This run uses the IHP SG13G2 PDK with a modified .lib file. The gates' delay, capacitance and power values were changed, so the results differ from those of the original IHP SG13G2. The other PDK files (.lef, .gds, wire RC) are unchanged.

File: src/rtl/div_result_display_pkg.sv
// Shared types and seven-segment encodings for the divider result display.
// Codes are active-high {g,f,e,d,c,b,a}; output polarity is applied at the pin register.
package div_display_pkg;

  typedef enum logic [1:0] {IDLE, CONV, LOAD} state_t;

  localparam int unsigned DABBLE_ITERS = 4;

  localparam logic [6:0] SEG_DASH  = 7'h40;
  localparam logic [6:0] SEG_BLANK = 7'h00;

  function automatic logic [6:0] bcd_to_seg(input logic [3:0] digit);
    logic [6:0] code;
    case (digit)
      4'd0:    code = 7'h3F;
      4'd1:    code = 7'h06;
      4'd2:    code = 7'h5B;
      4'd3:    code = 7'h4F;
      4'd4:    code = 7'h66;
      4'd5:    code = 7'h6D;
      4'd6:    code = 7'h7D;
      4'd7:    code = 7'h07;
      4'd8:    code = 7'h7F;
      4'd9:    code = 7'h6F;
      default: code = SEG_BLANK;
    endcase
    return code;
  endfunction

endpackage

File: src/rtl/div_result_display_if.sv
// Result handshake from the divider into the display stage.
interface div_result_display_if;
  logic       in_valid;
  logic       in_ready;
  logic [3:0] quotient;
  logic [3:0] remainder;
  logic       div_by_zero;

  modport master (output in_valid, quotient, remainder, div_by_zero, input in_ready);
  modport slave  (input in_valid, quotient, remainder, div_by_zero, output in_ready);
endinterface

File: src/rtl/div_result_display_bcd_dabble4.sv
// One double-dabble step on {tens, units, bin}: add-3 correction on units, then shift left.
// Tens is never corrected because a 4-bit input cannot push it past 1.
module bcd_dabble4 (
  input  logic [11:0] dd_in,
  output logic [11:0] dd_out
);

  logic [3:0] units_adj;

  always_comb begin
    units_adj = (dd_in[7:4] >= 4'd5) ? (dd_in[7:4] + 4'd3) : dd_in[7:4];
    dd_out    = {dd_in[10:8], units_adj, dd_in[3:0], 1'b0};
  end

endmodule

File: src/rtl/div_result_display.sv
// Captures a quotient/remainder pair, converts both to BCD, and scans them onto a
// four-digit multiplexed seven-segment display (quotient left, remainder right).
module div_result_display
  import div_display_pkg::*;
#(
  parameter int unsigned SCAN_CYCLES    = 1024,
  parameter bit          SEG_ACTIVE_LOW = 1'b1
) (
  input  logic                 clk,
  input  logic                 rst_n,
  div_result_display_if.slave  in_if,
  output logic                 busy,
  output logic [6:0]           seg,
  output logic [3:0]           an
);

  localparam int unsigned   CW        = ($clog2(SCAN_CYCLES) > 10) ? $clog2(SCAN_CYCLES) : 10;
  localparam logic [CW-1:0] SCAN_LAST = CW'(SCAN_CYCLES - 1);
  // XOR mask that turns an active-high code into the pin polarity.
  localparam logic [6:0]    SEG_OFF   = SEG_ACTIVE_LOW ? 7'h7F : 7'h00;

  state_t          state_q, state_d;
  logic [1:0]      iter_q, iter_d;
  logic [11:0]     q_dd_q, q_dd_d, q_step;
  logic [11:0]     r_dd_q, r_dd_d, r_step;
  logic            dbz_q, dbz_d;
  logic [3:0][6:0] code_q, code_d, code_new;
  logic [CW-1:0]   scan_cnt_q, scan_cnt_d;
  logic [1:0]      idx_q, idx_d;
  logic            in_ready_q, in_ready_d;
  logic            busy_q, busy_d;
  logic [6:0]      seg_q, seg_d;
  logic [3:0]      an_q, an_d;

  bcd_dabble4 u_dabble_q (.dd_in(q_dd_q), .dd_out(q_step));
  bcd_dabble4 u_dabble_r (.dd_in(r_dd_q), .dd_out(r_step));

  always_comb begin : digit_map
    code_new[3] = (q_dd_q[11:8] == 4'd0) ? SEG_BLANK : bcd_to_seg(q_dd_q[11:8]);
    code_new[2] = bcd_to_seg(q_dd_q[7:4]);
    code_new[1] = (r_dd_q[11:8] == 4'd0) ? SEG_BLANK : bcd_to_seg(r_dd_q[11:8]);
    code_new[0] = bcd_to_seg(r_dd_q[7:4]);
    if (dbz_q) begin
      code_new = {4{SEG_DASH}};
    end
  end

  always_comb begin : fsm_next
    state_d = state_q;
    iter_d  = iter_q;
    q_dd_d  = q_dd_q;
    r_dd_d  = r_dd_q;
    dbz_d   = dbz_q;
    code_d  = code_q;
    case (state_q)
      IDLE: begin
        if (in_if.in_valid && in_ready_q) begin
          q_dd_d  = {8'd0, in_if.quotient};
          r_dd_d  = {8'd0, in_if.remainder};
          dbz_d   = in_if.div_by_zero;
          iter_d  = 2'd0;
          state_d = CONV;
        end
      end
      CONV: begin
        q_dd_d = q_step;
        r_dd_d = r_step;
        iter_d = iter_q + 2'd1;
        if (iter_q == 2'(DABBLE_ITERS - 1)) begin
          state_d = LOAD;
        end
      end
      LOAD: begin
        code_d  = code_new;
        state_d = IDLE;
      end
      default: state_d = IDLE;
    endcase
    in_ready_d = (state_d == IDLE);
    busy_d     = (state_d != IDLE);
  end

  always_comb begin : scan_next
    scan_cnt_d = (scan_cnt_q == SCAN_LAST) ? '0 : scan_cnt_q + 1'b1;
    idx_d      = (scan_cnt_q == SCAN_LAST) ? idx_q + 2'd1 : idx_q;
    // Using next-state code and index lets a LOAD and a scan advance land on the same edge.
    an_d       = ~(4'b0001 << idx_d);
    seg_d      = code_d[idx_d] ^ SEG_OFF;
  end

  always_ff @(posedge clk or negedge rst_n) begin
    if (!rst_n) begin
      state_q    <= IDLE;
      iter_q     <= 2'd0;
      q_dd_q     <= '0;
      r_dd_q     <= '0;
      dbz_q      <= 1'b0;
      code_q     <= {4{SEG_BLANK}};
      scan_cnt_q <= '0;
      idx_q      <= 2'd0;
      in_ready_q <= 1'b1;
      busy_q     <= 1'b0;
      seg_q      <= SEG_OFF;
      an_q       <= 4'b1110;
    end else begin
      state_q    <= state_d;
      iter_q     <= iter_d;
      q_dd_q     <= q_dd_d;
      r_dd_q     <= r_dd_d;
      dbz_q      <= dbz_d;
      code_q     <= code_d;
      scan_cnt_q <= scan_cnt_d;
      idx_q      <= idx_d;
      in_ready_q <= in_ready_d;
      busy_q     <= busy_d;
      seg_q      <= seg_d;
      an_q       <= an_d;
    end
  end

  assign in_if.in_ready = in_ready_q;
  assign busy           = busy_q;
  assign seg            = seg_q;
  assign an             = an_q;

endmodule

File: src/flat_wrapper.sv
// flat-port wrapper written by rule: the top's interface ports become plain ports
module div_result_display_flat import div_display_pkg::*;
#(
  parameter int unsigned SCAN_CYCLES    = 1024,
  parameter bit          SEG_ACTIVE_LOW = 1'b1
)
  (clk, rst_n, busy, seg, an, in_if_in_valid, in_if_quotient, in_if_remainder, in_if_div_by_zero, in_if_in_ready);
  div_result_display_if in_if_i ();
  input  logic clk;
  input  logic rst_n;
  output logic busy;
  output logic [6:0] seg;
  output logic [3:0] an;
  input wire logic [$bits(in_if_i.in_valid)-1:0] in_if_in_valid;
  input wire logic [$bits(in_if_i.quotient)-1:0] in_if_quotient;
  input wire logic [$bits(in_if_i.remainder)-1:0] in_if_remainder;
  input wire logic [$bits(in_if_i.div_by_zero)-1:0] in_if_div_by_zero;
  output wire logic [$bits(in_if_i.in_ready)-1:0] in_if_in_ready;
  assign in_if_i.in_valid = in_if_in_valid;
  assign in_if_i.quotient = in_if_quotient;
  assign in_if_i.remainder = in_if_remainder;
  assign in_if_i.div_by_zero = in_if_div_by_zero;
  assign in_if_in_ready = in_if_i.in_ready;
  div_result_display #(.SCAN_CYCLES(SCAN_CYCLES), .SEG_ACTIVE_LOW(SEG_ACTIVE_LOW)) u_core (.clk(clk), .rst_n(rst_n), .in_if(in_if_i), .busy(busy), .seg(seg), .an(an));
endmodule
File: config.mk
export PLATFORM = ihp-sg13g2
export DESIGN_NAME = div_result_display_flat
export DESIGN_NICKNAME = d
export VERILOG_FILES = /design/src/rtl/div_result_display_pkg.sv /design/src/rtl/div_result_display_if.sv /design/src/rtl/div_result_display_bcd_dabble4.sv /design/src/rtl/div_result_display.sv /design/src/flat_wrapper.sv
export SDC_FILE = /design/constraint.sdc
export NUM_CORES = 1
export LEC_CHECK = 0
export BUFFER_PORTS_ARGS = -buffer_cell sg13g2_buf_2
export CORE_ASPECT_RATIO = 1.2
export CORE_MARGIN = 25
export CORE_UTILIZATION = 40
export DETAILED_ROUTE_END_ITERATION = 16
export HOLD_SLACK_MARGIN = 0.02
export LIB_FILES = /design/modified/sg13g2_stdcell_typ_1p20V_25C.lib
export PLACE_DENSITY_LB_ADDON = 0.3
export SKIP_CTS_REPAIR_TIMING = 1
export SYNTH_ARGS = -nofsm -noshare
export SYNTH_HDL_FRONTEND = slang
export SYNTH_SLANG_ARGS = --single-unit
File: constraint.sdc
create_clock -name clk -period 2.2 [get_ports clk]
set_input_delay 0.44 -clock clk [delete_from_list [all_inputs] [get_ports clk]]
set_output_delay 0.44 -clock clk [all_outputs]
set_load 0.02 [all_outputs]
File: ihp-sg13g2_excerpts/config.mk
# From ihp-sg13g2/config.mk (excerpt)
# The design's config.mk overrides what is set with ?=.
export DONT_USE_CELLS += \
sg13g2_lgcp_1 \
sg13g2_sighold \
sg13g2_slgcp_1 \
sg13g2_dfrbp_2
export IO_PLACER_V ?= Metal2
export IO_PLACER_H ?= Metal3
export CORE_MARGIN ?= 17.5
export PLACE_DENSITY ?= 0.65
export MIN_ROUTING_LAYER    ?= Metal2
export MAX_ROUTING_LAYER    ?= Metal5
File: ihp-sg13g2_excerpts/tech.lef
# From ihp-sg13g2/lef/sg13g2_tech.lef (excerpt)
LAYER Metal2
  TYPE ROUTING ;
  DIRECTION VERTICAL ;
  PITCH 0.48 ;
  WIDTH 0.20 ;
END Metal2
LAYER Metal3
  TYPE ROUTING ;
  DIRECTION HORIZONTAL ;
  PITCH 0.42 ;
  WIDTH 0.20 ;
END Metal3
LAYER Metal4
  TYPE ROUTING ;
  DIRECTION VERTICAL ;
  PITCH 0.48 ;
  WIDTH 0.20 ;
END Metal4
LAYER Metal5
  TYPE ROUTING ;
  DIRECTION HORIZONTAL ;
  PITCH 0.42 ;
  WIDTH 0.20 ;
END Metal5
# From ihp-sg13g2/lef/sg13g2_stdcell.lef (excerpt)
SITE CoreSite
  CLASS CORE ;
  SIZE 0.48 BY 3.78 ;
END CoreSite
File: ihp-sg13g2_excerpts/setRC.tcl
# From ihp-sg13g2/setRC.tcl (excerpt)
# kohm/um and pF/um, for estimates until the routed wires are extracted.
set_layer_rc -layer Metal2 -resistance 2.53519E-03 -capacitance 1.69121E-04
set_layer_rc -layer Metal3 -resistance 1.54329E-03 -capacitance 1.82832E-04
set_layer_rc -layer Metal4 -resistance 6.31424E-04 -capacitance 1.66454E-04
set_layer_rc -layer Metal5 -resistance 6.84051E-04 -capacitance 8.57431E-05
set_wire_rc -signal -resistance 2.07259E-03 -capacitance 1.73072E-04
set_wire_rc -clock -resistance 2.48603E-03 -capacitance 1.44812E-04
File: ihp-sg13g2_excerpts/modified/cells.lib
/* Modified .lib (not the original IHP SG13G2 values) */
/* An excerpt, not the whole library; the values are the modified ones that the flow read. It holds,
   for a selection of cell families, the type with the most total area after synthesis of run 1.
   Some cells of the worst setup path after layout of run 1 are included. Delay tables are given for
   some arcs of that path, cut to the rows and columns near its slews and loads. Further tables are
   examples, with their first few index points only. Everything else is left out. */
/* /design/modified/sg13g2_stdcell_typ_1p20V_25C.lib (modified) */
library (sg13g2_stdcell_typ_1p20V_25C) {
  delay_model : table_lookup;
  capacitive_load_unit (1,pf);
  leakage_power_unit : "1pW";
  time_unit : "1ns";
  voltage_unit : "1V";
  input_threshold_pct_fall : 50;
  input_threshold_pct_rise : 50;
  nom_voltage : 1.2;
  output_threshold_pct_fall : 50;
  output_threshold_pct_rise : 50;
  slew_lower_threshold_pct_fall : 20;
  slew_lower_threshold_pct_rise : 20;
  slew_upper_threshold_pct_fall : 80;
  slew_upper_threshold_pct_rise : 80;
  power_lut_template (POWER_7x7ds1) {
    variable_1 : input_transition_time;
    variable_2 : total_output_net_capacitance;
  }
  lu_table_template (TIMING_DELAY_7x7ds1) {
    variable_1 : input_net_transition;
    variable_2 : total_output_net_capacitance;
  }
  power_lut_template (passive_POWER_7x1ds1) {
    variable_1 : input_transition_time;
  }
  cell (sg13g2_a21oi_1) {
    area : 9.072;
    cell_leakage_power : 206.059;
    pin (Y) {
      direction : "output";
      function : "!((A1*A2)+B1)";
      timing () {
        related_pin : "A1";
        timing_sense : negative_unate;
        timing_type : combinational;
        cell_fall (TIMING_DELAY_7x7ds1) {
          index_1 ("0.0186, 0.0966");
          index_2 ("0.001, 0.0234");
          values ( \
            "0.0726564, 0.24707", \
            "0.126284, 0.324368" \
          );
        }
      }
    }
    pin (A1) {
      direction : "input";
      capacitance : 0.00265225;
    }
    pin (A2) {
      direction : "input";
      capacitance : 0.00268355;
    }
    pin (B1) {
      direction : "input";
      capacitance : 0.0025329;
    }
  }
  cell (sg13g2_and3_1) {
    area : 12.7008;
    cell_leakage_power : 148.129;
    pin (X) {
      direction : "output";
      function : "(A*B*C)";
      timing () {
        related_pin : "A";
        timing_sense : positive_unate;
        timing_type : combinational;
        cell_rise (TIMING_DELAY_7x7ds1) {
          index_1 ("0.0186, 0.0966, 0.174");
          index_2 ("0.001, 0.0234");
          values ( \
            "0.133952, 0.246607", \
            "0.181333, 0.294749", \
            "0.215825, 0.331528" \
          );
        }
      }
    }
    pin (A) {
      direction : "input";
      capacitance : 0.00278929;
    }
    pin (B) {
      direction : "input";
      capacitance : 0.00276585;
    }
    pin (C) {
      direction : "input";
      capacitance : 0.00277473;
    }
  }
  cell (sg13g2_buf_1) {
    area : 7.2576;
    pin (X) {
      direction : "output";
      function : "A";
      timing () {
        related_pin : "A";
        timing_sense : positive_unate;
        timing_type : combinational;
        cell_rise (TIMING_DELAY_7x7ds1) {
          index_1 ("0.0186, 0.0966, 0.174");
          index_2 ("0.001, 0.0234, 0.039");
          values ( \
            "0.0680902, 0.157982, 0.217681", \
            "0.113675, 0.204442, 0.264239", \
            "0.14219, 0.233967, 0.29365" \
          );
        }
      }
    }
    pin (A) {
      direction : "input";
      capacitance : 0.00278397;
    }
  }
  cell (sg13g2_buf_2) {
    area : 9.072;
    cell_leakage_power : 243.27;
    pin (X) {
      direction : "output";
      function : "A";
    }
    pin (A) {
      direction : "input";
      capacitance : 0.00322169;
    }
  }
  cell (sg13g2_dfrbpq_1) {
    area : 48.9888;
    cell_leakage_power : 918.929;
    pin (Q) {
      direction : "output";
      function : "IQ";
      timing () {
        related_pin : "CLK";
        timing_sense : non_unate;
        timing_type : rising_edge;
        cell_rise (TIMING_DELAY_7x7ds1) {
          index_1 ("0.0186, 0.0966");
          index_2 ("0.0234, 0.039");
          values ( \
            "0.281376, 0.336387", \
            "0.329822, 0.38498" \
          );
        }
      }
    }
    pin (CLK) {
      direction : "input";
      capacitance : 0.00301895;
      internal_power () {
        rise_power (passive_POWER_7x1ds1) {
          index_1 ("0.0186, 0.0966, 0.174");
          values ( \
            "0.0198842, 0.0191889, 0.0192364" \
          );
        }
      }
    }
    pin (D) {
      direction : "input";
      capacitance : 0.00154739;
    }
    pin (RESET_B) {
      direction : "input";
      capacitance : 0.00554446;
    }
    ff (IQ,IQN) {
      clear : "RESET_B'";
      clocked_on : "CLK";
      next_state : "D";
    }
  }
  cell (sg13g2_inv_1) {
    area : 5.4432;
    cell_leakage_power : 86.9444;
    pin (Y) {
      direction : "output";
      function : "!(A)";
      timing () {
        related_pin : "A";
        timing_sense : negative_unate;
        timing_type : combinational;
        cell_rise (TIMING_DELAY_7x7ds1) {
          index_1 ("0.0186, 0.0966, 0.174");
          index_2 ("0.001, 0.0234, 0.039");
          values ( \
            "0.0248833, 0.102725, 0.155046", \
            "0.0481984, 0.154129, 0.208534", \
            "0.0598458, 0.194846, 0.255597" \
          );
        }
      }
    }
    pin (A) {
      direction : "input";
      capacitance : 0.00324022;
    }
  }
  cell (sg13g2_mux2_1) {
    area : 18.144;
    cell_leakage_power : 448.337;
    pin (X) {
      direction : "output";
      function : "(!S*A0)+(S*A1)";
      timing () {
        related_pin : "A0";
        timing_sense : positive_unate;
        timing_type : combinational;
        cell_rise (TIMING_DELAY_7x7ds1) {
          index_1 ("0.0186, 0.0966, 0.174");
          index_2 ("0.001, 0.0234, 0.039");
          values ( \
            "0.0886492, 0.167891, 0.2177", \
            "0.128499, 0.208114, 0.258031", \
            "0.155616, 0.236233, 0.286311" \
          );
        }
      }
    }
    pin (A0) {
      direction : "input";
      capacitance : 0.00261372;
    }
    pin (A1) {
      direction : "input";
      capacitance : 0.00271153;
    }
    pin (S) {
      direction : "input";
      capacitance : 0.00474729;
    }
  }
  cell (sg13g2_nand2_1) {
    area : 7.2576;
    cell_leakage_power : 178.74;
    pin (Y) {
      direction : "output";
      function : "!(A*B)";
      internal_power () {
        related_pin : "B";
        rise_power (POWER_7x7ds1) {
          index_1 ("0.0186, 0.0966, 0.174");
          index_2 ("0.001, 0.0234");
          values ( \
            "0.00324167, 0.00348686", \
            "0.00298816, 0.00326064", \
            "0.00318149, 0.00315815" \
          );
        }
      }
    }
    pin (A) {
      direction : "input";
      capacitance : 0.0031168;
    }
    pin (B) {
      direction : "input";
      capacitance : 0.00321637;
    }
  }
  cell (sg13g2_nand2_2) {
    area : 10.8864;
    pin (Y) {
      direction : "output";
      function : "!(A*B)";
      timing () {
        related_pin : "B";
        timing_sense : negative_unate;
        timing_type : combinational;
        cell_rise (TIMING_DELAY_7x7ds1) {
          index_1 ("0.174, 0.3294, 0.6408");
          index_2 ("0.001, 0.0468");
          values ( \
            "0.0716033, 0.196614", \
            "0.0908623, 0.260103", \
            "0.113603, 0.352415" \
          );
        }
      }
    }
    pin (A) {
      direction : "input";
      capacitance : 0.00603895;
    }
    pin (B) {
      direction : "input";
      capacitance : 0.00617018;
    }
  }
  cell (sg13g2_nand3_1) {
    area : 9.072;
    pin (Y) {
      direction : "output";
      function : "!(A*B*C)";
      timing () {
        related_pin : "C";
        timing_sense : negative_unate;
        timing_type : combinational;
        cell_fall (TIMING_DELAY_7x7ds1) {
          index_1 ("0.0966, 0.174, 0.3294");
          index_2 ("0.001, 0.0234, 0.039");
          values ( \
            "0.0969847, 0.261803, 0.371113", \
            "0.11687, 0.292714, 0.403465", \
            "0.144201, 0.345652, 0.462783" \
          );
        }
      }
    }
    pin (A) {
      direction : "input";
      capacitance : 0.00311015;
    }
    pin (B) {
      direction : "input";
      capacitance : 0.00325025;
    }
    pin (C) {
      direction : "input";
      capacitance : 0.0032175;
    }
  }
  cell (sg13g2_nand4_1) {
    area : 10.8864;
    pin (Y) {
      direction : "output";
      function : "!(A*B*C*D)";
      timing () {
        related_pin : "B";
        timing_sense : negative_unate;
        timing_type : combinational;
        cell_fall (TIMING_DELAY_7x7ds1) {
          index_1 ("0.0966, 0.174");
          index_2 ("0.001, 0.0234");
          values ( \
            "0.113612, 0.329033", \
            "0.135177, 0.364566" \
          );
        }
      }
    }
    pin (A) {
      direction : "input";
      capacitance : 0.00310071;
    }
    pin (B) {
      direction : "input";
      capacitance : 0.00325117;
    }
    pin (C) {
      direction : "input";
      capacitance : 0.0032714;
    }
    pin (D) {
      direction : "input";
      capacitance : 0.00323929;
    }
  }
  cell (sg13g2_nor2_1) {
    area : 7.2576;
    cell_leakage_power : 145.945;
    pin (Y) {
      direction : "output";
      function : "!(A+B)";
    }
    pin (A) {
      direction : "input";
      capacitance : 0.00291905;
    }
    pin (B) {
      direction : "input";
      capacitance : 0.0028023;
    }
  }
  cell (sg13g2_nor2_2) {
    area : 10.8864;
    pin (Y) {
      direction : "output";
      function : "!(A+B)";
      timing () {
        related_pin : "A";
        timing_sense : negative_unate;
        timing_type : combinational;
        cell_rise (TIMING_DELAY_7x7ds1) {
          index_1 ("0.174, 0.3294, 0.6408");
          index_2 ("0.0234, 0.039");
          values ( \
            "0.234666, 0.30598", \
            "0.289785, 0.371808", \
            "0.370333, 0.474687" \
          );
        }
      }
    }
    pin (A) {
      direction : "input";
      capacitance : 0.00557119;
    }
    pin (B) {
      direction : "input";
      capacitance : 0.00538015;
    }
  }
  cell (sg13g2_o21ai_1) {
    area : 9.072;
    cell_leakage_power : 233.018;
    pin (Y) {
      direction : "output";
      function : "!((A1+A2)*B1)";
      timing () {
        related_pin : "A1";
        timing_sense : negative_unate;
        timing_type : combinational;
        cell_rise (TIMING_DELAY_7x7ds1) {
          index_1 ("0.0186, 0.0966");
          index_2 ("0.001, 0.0234");
          values ( \
            "0.120983, 0.404765", \
            "0.17258, 0.463418" \
          );
        }
      }
      internal_power () {
        related_pin : "B1";
        rise_power (POWER_7x7ds1) {
          index_1 ("0.0186, 0.0966, 0.174");
          index_2 ("0.001, 0.0234, 0.039");
          values ( \
            "0.00329693, 0.00429672, 0.00428188", \
            "0.00299836, 0.00383723, 0.00391309", \
            "0.00328701, 0.00355562, 0.00382107" \
          );
        }
      }
    }
    pin (A1) {
      direction : "input";
      capacitance : 0.00387728;
    }
    pin (A2) {
      direction : "input";
      capacitance : 0.00384169;
    }
    pin (B1) {
      direction : "input";
      capacitance : 0.00369107;
    }
  }
  cell (sg13g2_or2_1) {
    area : 9.072;
    cell_leakage_power : 148.215;
    pin (X) {
      direction : "output";
      function : "(A+B)";
      timing () {
        related_pin : "A";
        timing_sense : positive_unate;
        timing_type : combinational;
        cell_rise (TIMING_DELAY_7x7ds1) {
          index_1 ("0.0186, 0.0966");
          index_2 ("0.001, 0.0234");
          values ( \
            "0.0715857, 0.155373", \
            "0.118784, 0.203236" \
          );
        }
      }
    }
    pin (A) {
      direction : "input";
      capacitance : 0.00320937;
    }
    pin (B) {
      direction : "input";
      capacitance : 0.00298626;
    }
  }
  cell (sg13g2_xnor2_1) {
    area : 14.5152;
    cell_leakage_power : 307.732;
    pin (Y) {
      direction : "output";
      function : "!(A^B)";
      timing () {
        related_pin : "A";
        timing_sense : non_unate;
        timing_type : combinational;
        cell_rise (TIMING_DELAY_7x7ds1) {
          index_1 ("0.0186, 0.0966, 0.174");
          index_2 ("0.001, 0.0234");
          values ( \
            "0.0897536, 0.307585", \
            "0.135197, 0.360662", \
            "0.163428, 0.406506" \
          );
        }
      }
    }
    pin (A) {
      direction : "input";
      capacitance : 0.00579044;
    }
    pin (B) {
      direction : "input";
      capacitance : 0.00524096;
    }
  }
}
# results with the modified .lib
-- Word-level counts from Yosys, hierarchy flattened
Memories as Yosys holds them, arrays and structs flattened.
Index checks and enable logic that the tools add are counted.
- mux-type cells: 19
- $add $sub $neg: 5
- order comparisons: 3
- bitwise operators: 2
- reductions and logical operators: 9
- equality and inequality tests: 5
- shift-type cells: 1
- operators by type and width (cell ; count):
    28-bit 2-to-1 mux ; 2
    12-bit case mux with 2 select lines ; 2
    12-bit 2-to-1 mux ; 2
    7-bit 2-to-1 mux ; 3
    7-bit binary-select mux with 2-bit select ; 1
    10-bit by 1-bit adder with 10-bit output (second input constant) ; 1
    10-bit equality test (second input constant) ; 1
    10-bit 2-to-1 mux ; 1
    4-bit by 2-bit adder with 4-bit output (second input constant) ; 2
    4-bit by 3-bit >= comparator with 1-bit output (second input constant) ; 2
    4-bit logical NOT ; 2
    2-bit 2-to-1 mux ; 4
    4-bit 2-to-1 mux ; 2
    2-bit case mux with 2 select lines ; 2
    7-bit inverter ; 1
    2-bit by 1-bit adder with 2-bit output (second input constant) ; 2
    2-bit equality test (second input constant) ; 2
    2-bit logical NOT ; 2
    4-bit inverter ; 1
    2-bit AND reduction ; 2
    2-bit nonzero test ; 2
    1-bit by 2-bit << shifter with 4-bit output (first input constant) ; 1
    2-bit by 3-bit less-than comparator with 1-bit output (second input constant) ; 1
    2-bit by 1-bit equality test with 1-bit output (second input constant) ; 1
    other kinds (2) ; 2
- bits in read-only memories: 448
- memories: 4
- flip-flop bits (word level): 82
- bits of input ports: 12
- memory list (name ; words ; bits a word ; rd ports ; clocked after Yosys merged registers in ; write ports ; line ; source):
    (name not given) ; 16 ; 7 ; 1 ; 0 ; 0 ; div_result_display_pkg.sv:14 ; case (digit)
    (name not given) ; 16 ; 7 ; 1 ; 0 ; 0 ; div_result_display_pkg.sv:14 ;
    (name not given) ; 16 ; 7 ; 1 ; 0 ; 0 ; div_result_display_pkg.sv:14 ;
    (name not given) ; 16 ; 7 ; 1 ; 0 ; 0 ; div_result_display_pkg.sv:14 ;

-- Longest topological paths before layout
Gate-level depths: netlist of run 1.
- word-level depth: 7
- depth in mapped cells: 9
- depth with buffers taken out: 7

-- By module
Synthesis of run 1 repeated with hierarchy kept, for this count alone.
- cell total of the unflattened synthesis: 512
- area total of the unflattened synthesis: 8053.8 sq um
- modules (own cells, without submodules) (module ; area each (sq um) ; times used ; sequential area each (sq um) ; cells each):
    div_result_display ; 7643.8 ; 1 ; 4017.1 ; 468
    bcd_dabble4 ; 205.0 ; 2 ; 0.0 ; 22

-- Worst setup path before layout of run 1
No wires, ideal clock.
- path type: input to register
- start: input in_if_in_valid
- end: register u_core.dbz_q
- stages on the path: 6
- setup time: 0.157 ns
- data required time: 2.043 ns
- buffers on the path: 3
- slack: 0.449 ns
- data arrival time: 1.594 ns
- path through: inv_1 nor4_1 buf_1 buf_2 buf_2 mux2_1
- longest elaborated chain between the ends: 2
- RTL lines (element ; line ; source):
    start: declaration ; flat_wrapper.sv:14 ; input wire logic [$bits(in_if_i.in_valid)-1:0] in_if_in_valid;
    1-bit logical AND ; div_result_display.sv:57 ; if (in_if.in_valid && in_ready_q) begin
    2-bit AND reduction (no source line) ; -- ;
    end signal: assignment ; div_result_display.sv:110 ; dbz_q <= dbz_d;
    end: declaration ; div_result_display.sv:26 ; logic dbz_q, dbz_d;
Every way passes these cells.
A chain may end at the register's enable or synchronous reset.

-- Worst setup path after layout of run 1
- start: register u_core.scan_cnt_q[0]
- end: register u_core.seg_q[5], in the netlist u_core.seg[5]
- longest elaborated chain between the ends: 5
- RTL lines (element ; line ; source):
    start: declaration ; div_result_display.sv:28 ; logic [CW-1:0] scan_cnt_q, scan_cnt_d;
    start signal: assignment ; div_result_display.sv:112 ; scan_cnt_q <= scan_cnt_d;
    10-bit equality test ; div_result_display.sv:85 ; idx_d = (scan_cnt_q == SCAN_LAST) ? idx_q + 2'd1 : idx_q;
    2-bit 2-to-1 mux ; div_result_display.sv:85 ;
    7-bit binary-select mux with 2-bit select ; div_result_display.sv:88 ; seg_d = code_d[idx_d] ^ SEG_OFF;
    7-bit 2-to-1 mux (not written as such) ; div_result_display.sv:88 ;
    7-bit inverter (no source line) ; -- ;
    end signal: assignment ; div_result_display.sv:116 ; seg_q <= seg_d;
    end: declaration ; div_result_display.sv:32 ; logic [6:0] seg_q, seg_d;
Every way passes these cells. The select of a mux whose other input is x is not followed.

-- Use of the excerpt's cells after synthesis of run 1
- instances and area (library cell ; count ; area of all instances (sq um)):
    dfrbpq_1 ; 82 ; 4017.1
    o21ai_1 ; 62 ; 562.5
    nand2_1 ; 63 ; 457.2
    a21oi_1 ; 38 ; 344.7
    inv_1 ; 35 ; 190.5
    nand3_1 ; 19 ; 172.4
    xnor2_1 ; 11 ; 159.7
    nor2_1 ; 19 ; 137.9
    buf_2 ; 14 ; 127.0
    mux2_1 ; 7 ; 127.0
    nand4_1 ; 7 ; 76.2
    buf_1 ; 10 ; 72.6
    and3_1 ; 4 ; 50.8
    nor2_2 ; 3 ; 32.7
    or2_1 ; 3 ; 27.2
    nand2_2 ; 1 ; 10.9
    other types (18) ; 97 ; 1113.7
    all cells ; 475 ; 7680.1

-- Slew, load and delay along the final worst setup path of run 1
Loads are pin plus wire capacitance. Wire resistance can move a delay away from a plain table lookup.
- path type: register to register
- clock arrival at the launching flip-flop: 0.4625 ns
- arc by arc (library cell ; timing arc ; edges ; wire delay to the input (ns) ; input slew (ns) ; fanout ; output load (pF) ; cell delay (ns)):
    dfrbpq_1 ; CLK to Q ; rise to rise ; 0.0000 ; 0.0453 ; 6 ; 0.0295 ; 0.3194
    nand4_1 ; B to Y ; rise to fall ; 0.0002 ; 0.1590 ; 2 ; 0.0128 ; 0.2499
    nor2_2 ; A to Y ; fall to rise ; 0.0001 ; 0.2151 ; 5 ; 0.0240 ; 0.2522
    nand3_1 ; C to Y ; rise to fall ; 0.0003 ; 0.1922 ; 3 ; 0.0215 ; 0.2837
    nand2_2 ; B to Y ; fall to rise ; 0.0001 ; 0.2407 ; 7 ; 0.0283 ; 0.1656
    buf_1 ; A to X ; rise to rise ; 0.0002 ; 0.1282 ; 3 ; 0.0100 ; 0.1618
    a21oi_1 ; A1 to Y ; rise to fall ; 0.0000 ; 0.0710 ; 1 ; 0.0106 ; 0.1902
    nor3_1 ; A to Y ; fall to rise ; 0.0002 ; 0.1631 ; 1 ; 0.0056 ; 0.2304
- data arrival time: 2.3170 ns
- data required time: 2.4656 ns
- slack: 0.1487 ns

# results with the modified .lib
==> flow_summary_export.csv, run 1 <==
group,metric,value,unit
status,outcome,"finished, violations left",
status,failed_checks,"max-fanout violations",
cells_and_area,n_antenna_cell,0,
floorplan,n_tap_cell,0,
floorplan,die-area,35600,µm²
clock_tree,cts_max_level,4,
clock_tree,clk_latency,0.47,ns
timing,post-route-period-util,93.2,%
placement,io_buffers,24,
yosys,yosysWarnings,1,
placement,place_congestion,0.496,
power_and_ir_drop,power_density,958,nW/µm²
route,post_drt_wl_per_cell,23.5,µm
yosys,ys_seq_elements,82,
placement,dpl_cell_area,7990,µm²
yosys,ys_seq_area_share,52.3,%
route,drt-pass1-iter-count,4,
cells_and_area,final.fill_count,1088,
clock_tree,clkSinkCount,82,
placement,hpwl,10.3,mm
timing,skew,0.00921,ns
route,drc,0,
clock_tree,clkTransAtPathRegs,0.05,ns
timing,fmax,0.487,GHz
yosys,synth_cells,475,
yosys,synth_cell_types,34,
clock_tree,clockRootBuffer,"buf_8",
floorplan,die_h,202,µm
timing,final-setup-viol-count,0,
timing,final_hold_viol_count,0,
timing,maxSlewHeadroom,82.2,%
route,ant_nets,0,
power_and_ir_drop,total_power,8.54,mW
route,vias_per_cell,6.12,
timing,rsz0062_at_grt,"true",
clock_tree,cts_tree,"done",
setup_path,crit_path_max_fanout,7,
timing,tns,0,ns
power_and_ir_drop,ir_drop,0.00752,V
yosys,syn_area,7680,µm²
cells_and_area,final_cell_area,8920,µm²
grt,grt_overflow,0,
min_path,hold_path_class,"input port to flip-flop",
route,via_count,3435,
grt,grt_use_total,5.19,%
grt,grt_max_degree,17,
cells_and_area,register_area,4020,µm²
timing,whs,0.217,ns
cells_and_area,areaGrowthSynthToFinish,16.1,%
grt,grt_first_pass_wirelength,21.5,mm
route,drt-initial-drc-count,129,
yosys,syn_area_per_cell,16.2,µm²
cells_and_area,nets,561,
setup_path,critPathArrivalTime,2.32,ns
floorplan,dieWidth,176,µm
floorplan,start_util,41.4,%
grt,grt_pass1_vias,3482,
route,wl,13.2,mm
run,maxCapViolations,0,
timing,layout_min_cycle_time,2.05,ns
yosys,netlist.area_leader.share,52.3,%
timing,final_max_slew_viol_count,0,
grt,antenna_found_initial,0,
clock_tree,cts_buffers,17,
floorplan,coreArea,18500,µm²
timing,tightest_slew,0.447,ns
yosys,synth_nets,487,
cells_and_area,drive_above_1_share,13.4,%
setup_path,crit_type,"flip-flop to flip-flop",
cells_and_area,multi_input_area,3130,µm²
yosys,netlist_top_cells_area,"dfrbpq_1, o21ai_1, nand2_1, a21oi_1, inv_1",
timing,fanout_violations,1,
clock_tree,clock_path_buffers,2,
setup_path,cp-start-kind,"flip-flop",
cells_and_area,fin_util,48.1,%
yosys,yosysTopAreaCell,"dfrbpq_1",
floorplan,ios,25,
setup_path,endpoint_kind,"flip-flop",
floorplan,rows,39,
power_and_ir_drop,p_leak,1070,nW
setup_path,required,2.47,ns
[worst max-delay path, cell delays in order, from the launching register on]
cell,delay [ns]
dfrbpq_1,0.32
nand4_1,0.25
nor2_2,0.25
nand3_1,0.28
nand2_2,0.17
buf_1,0.16
a21oi_1,0.19
nor3_1,0.23
[layer usage]
layer   global-route usage [%]  up-vias  routed length (µm)
Metal4                       0        0                 216
Metal1                       -     1836                   -
Metal5                       0        -                   0
Metal2                    12.9     1544                7110
Metal3                    8.30       55                5880
[Yosys cell counts (all sizes together)]
master,count
nor4,6
mux2,8
xnor2,11
nand3,19
nor3,15
or2,3
nor2,22
dfrbpq,82
and4,1
and2,5
a21oi,38
nand4,7
nand2b,10
nand3b,5
a21o,11
or3,2
xor2,6
o21ai,62
nor2b,16
a22oi,8
a221oi,2
and3,4
inv,35
nand2,64
buf,33
[sequential cells by signal, summed over array words and instances, names as in the netlist, 2 cells and up]
name	count
u_core.an	4
u_core.code_q	28
u_core.idx_q	2
u_core.iter_q	2
u_core.q_dd_q	12
u_core.r_dd_q	12
u_core.scan_cnt_q	10
u_core.seg	7
u_core.state_q	2
[cells in the final DEF (no fill, tap or decap), types with 2 or more instances in the layout]
master / n
dfrbpq_1: 82
nand2_1: 63
o21ai_1: 62
buf_1: 55
buf_2: 46
a21oi_1: 37
inv_1: 35
nand3_1: 19
nor2_1: 19
buf_16: 16
nor2b_1: 15
nor3_1: 15
xnor2_1: 11
a21o_1: 11
nand2b_1: 8
a22oi_1: 8
nand4_1: 7
mux2_1: 7
nor4_1: 6
xor2_1: 6
and2_1: 5
nand3b_1: 5
nor2_2: 3
and3_1: 3
or2_1: 3
nand2b_2: 2
a221oi_1: 2
[metrics by stage]
| step | std cells | worst slack (ns) |
|---|---|---|
| after floorplan | 475 | 0.449 |
| after global placement | 525 | 0.198 |
| after detailed placement | 525 | 0.150 |
| after CTS | 556 | 0.131 |
| after global routing | 561 | -0.0217 |
| final | 561 | 0.149 |
[where the power goes]
part	total, mW	internal [mW]	switching [mW]
sequential	5.03	4.82	0.215
combinational	1.65	0.808	0.846
clock	1.86	1.31	0.547
[kinds of logic after synthesis]
family | share of synthesized area (%)
AND/OR/NAND/NOR | 20.4
AO/OA/AOI/OAI | 15.1
flip-flops | 52.3
buffers and inverters | 7.02
XOR/XNOR | 3.21
multiplexers | 1.91
[worst paths after layout]
check,from,to,slack [ns],cells past startpoint
min in group asynchronous,rst_n,u_core.seg[5]$_DFF_PN1_,0.30,1
worst min register to register,u_core.r_dd_q[3]$_DFFE_PN0P_,u_core.r_dd_q[4]$_DFFE_PN0P_,0.40,2
worst min-delay path,in_if_div_by_zero,u_core.dbz_q$_DFFE_PN0P_,0.22,2
worst max register to register,u_core.scan_cnt_q[0]$_DFF_PN0_,u_core.seg[5]$_DFF_PN1_,0.15,7
worst max-delay path,u_core.scan_cnt_q[0]$_DFF_PN0_,u_core.seg[5]$_DFF_PN1_,0.15,7
max in group asynchronous,rst_n,u_core.scan_cnt_q[3]$_DFF_PN0_,1.17,3
[final cells by class]
type / instances / share of cell area (%)
clock buffer: 31 / 9.83
inverter: 35 / 2.14
multi-input combinational: 325 / 35.1
sequential: 82 / 45.0
timing repair buffer: 88 / 7.89
Note: power is estimated with default switching activity, not from simulation.
==> run 2, diff against run 1 <==
--- a/config.mk
+++ b/config.mk
@@ -17,3 +17,4 @@
 export SYNTH_ARGS = -nofsm -noshare
 export SYNTH_HDL_FRONTEND = slang
 export SYNTH_SLANG_ARGS = --single-unit
+export TNS_END_PERCENT = 100
==> constraint.sdc (replaced) <==
create_clock -name clk -period 2.2 [get_ports clk]
set_input_delay 0.11 -clock clk [delete_from_list [all_inputs] [get_ports clk]]
set_output_delay 0.11 -clock clk [all_outputs]
set_load 0.02 [all_outputs]
# results with the modified .lib
==> run 2 against run 1 <==
Net effect: the run still ends with max-fanout violations unresolved; wire length is 1.3% higher; final area rose by 1.3%; critical path depth unchanged; register-to-register slack is essentially flat; critical path type unchanged; critical endpoint unchanged.
==> flow_summary_export.csv, run 2 (same netlist as run 1, synthesis figures left out) <==
group,metric,value,unit
status,outcome,"finished, violations left",
status,failed_checks,"max-fanout violations",
route,vias_per_cell,6.24,
power_and_ir_drop,ir_drop,0.0125,V
cells_and_area,largest_reg_flops,28,
grt,antenna_found_initial,0,
setup_path,endpoint_kind,"flip-flop",
power_and_ir_drop,p_leak,1060,nW
cells_and_area,layout_commonest_cell,"dfrbpq_1",
power_and_ir_drop,p_seq_share,58.8,%
setup_path,crit_path_max_fanout,7,
setup_path,required,2.48,ns
clock_tree,clkSinkCount,82,
min_path,hold_path_class,"input port to flip-flop",
timing,post-route-period-util,93.4,%
power_and_ir_drop,p_switching,1.60,mW
power_and_ir_drop,internal-power,6.93,mW
timing,tns,0,ns
setup_path,reg2reg_to,"u_core.seg[5]$_DFF_PN1_",
placement,hpwl,10.1,mm
floorplan,start_util,41.4,%
setup_path,cp-startpoint,"u_core.scan_cnt_q[0]$_DFF_PN0_",
floorplan,coreArea,18500,µm²
floorplan,rows,39,
route,drc,0,
cells_and_area,n_antenna_cell,0,
setup_path,r2r_slack,0.15,ns
placement,place_congestion,0.497,
route,via_count,3551,
timing,final-setup-viol-count,0,
timing,whs,0.0279,ns
setup_path,crit_type,"flip-flop to flip-flop",
cells_and_area,nets,569,
timing,fmax,0.487,GHz
timing,layout_min_cycle_time,2.05,ns
floorplan,die_h,202,µm
timing,rsz0062_at_grt,"false",
floorplan,n_tap_cell,0,
floorplan,die-area,35600,µm²
timing,tightest_slew,0.418,ns
min_path,holdPathEnd,"u_core.q_dd_q[3]$_DFFE_PN0P_",
route,drt-pass1-iter-count,6,
cells_and_area,areaGrowthSynthToFinish,17.6,%
timing,final_max_slew_viol_count,0,
power_and_ir_drop,power_frac_comb,19.3,%
grt,grt_first_pass_wirelength,21.7,mm
grt,grt_pass1_vias,3628,
setup_path,worstRegToRegCells,7,
route,ant_nets,0,
floorplan,ios,25,
cells_and_area,reg_top3,"u_core.code_q: 28 flops, u_core.q_dd_q: 12 flops, u_core.r_dd_q: 12 flops",
placement,io_buffers,24,
clock_tree,cts_tree,"done",
min_path,holdPathStages,3,
cells_and_area,top_register,"u_core.code_q",
setup_path,cp-start-kind,"flip-flop",
route,drt-initial-drc-count,118,
timing,fanout_violations,1,
route,post_drt_wl_per_cell,23.5,µm
clock_tree,cts_buffers,17,
grt,grt_use_total,5.15,%
timing,maxSlewHeadroom,83.3,%
power_and_ir_drop,swShare,18.8,%
power_and_ir_drop,power_density,944,nW/µm²
setup_path,critPathArrivalTime,2.33,ns
route,wl,13.4,mm
grt,grt_overflow,0,
clock_tree,clockRootBuffer,"buf_8",
floorplan,dieWidth,176,µm
cells_and_area,most-common-layout-cells,"dfrbpq_1, buf_1, nand2_1, o21ai_1, buf_2",
clock_tree,clock_path_buffers,2,
timing,final_hold_viol_count,0,
cells_and_area,drive_above_1_share,12.8,%
min_path,holdCritStartpoint,"in_if_quotient[3]",
clock_tree,clk_latency,0.47,ns
run,maxCapViolations,0,
setup_path,r2r-start,"u_core.scan_cnt_q[0]$_DFF_PN0_",
timing,skew,0.0102,ns
grt,grt_max_degree,17,
clock_tree,cts_max_level,4,
power_and_ir_drop,clkPwrFrac,21.9,%
clock_tree,clkTransAtPathRegs,0.05,ns
==> run 2: cell types whose count changed in the layout (fill, tap and decap cells not counted), moves of 2 or more <==
cell / previous run / this run
a21oi_2: 1 / 3
buf_1: 55 / 64
a21oi_1: 37 / 35
dlygate4sd3_1: 0 / 5
buf_2: 46 / 41
==> run 2: how the worst max path moves through the flow <==
stage | slack, ns | endpoint | cells past startpoint
6_report | 0.15 | u_core.seg[5]$_DFF_PN1_ | 7
5_1_grt | 0.01 | u_core.seg[5]$_DFF_PN1_ | 7
4_1_cts | 0.1 | u_core.seg[2]$_DFF_PN1_ | 6
3_5_place_dp | 0.12 | u_core.seg[4]$_DFF_PN1_ | 8
3_3_place_gp | 0.12 | u_core.seg[2]$_DFF_PN1_ | 6
2_1_floorplan | 0.51 | u_core.seg[3]$_DFF_PN1_ | 8
==> run 2: metrics by stage <==
| stage | utilization (%) | worst slack, ns | instances | total power [mW] | area [µm²] |
|---|---|---|---|---|---|
| after floorplan | - | 0.507 | 475 | 6.32 | 7680 |
| after global placement | 43.2 | 0.121 | 529 | 6.70 | 8010 |
| after detailed placement | 43.2 | 0.122 | 529 | 6.71 | 8010 |
| after CTS | 47.9 | 0.0969 | 560 | 8.56 | 8890 |
| after global routing | 48.7 | 0.0129 | 569 | 8.86 | 9040 |
| final | 48.7 | 0.146 | 569 | 8.53 | 9040 |
==> run 2: layout make-up <==
type | instances | area [µm²]
clock buffer | 31 | 876
multi-input combinational | 325 | 3160
fill | 1083 | 9500
timing repair buffer | 96 | 791
inverter | 35 | 191
sequential | 82 | 4020
==> run 2: metal layers <==
layer | GRT usage (%) | vias up | wire length [µm]
Metal1 | - | 1839 | -
Metal2 | 12.4 | 1640 | 6820
Metal3 | 8.44 | 72 | 6090
Metal4 | 0.135 | 0 | 463
Metal5 | 0 | - | 0
==> run 2: power by group through the flow <==
stage                     Combinational (mW)  Sequential (mW)  Clock (mW)
after floorplan                         1.34             4.98           0
after global placement                  1.62             5.07           0
after detailed placement                1.63             5.08           0
after CTS                               1.64             5.03        1.90
after global routing                    1.83             5.07        1.96
final                                   1.65             5.02        1.87
==> run 2: worst max-delay path: stages (launching register included) <==
cell and delay [ns]:
dfrbpq_1 0.33, nand4_1 0.23, nor2_2 0.24, nand3_1 0.30
nand2_2 0.18, buf_1 0.19, a21oi_1 0.20, nor3_1 0.20
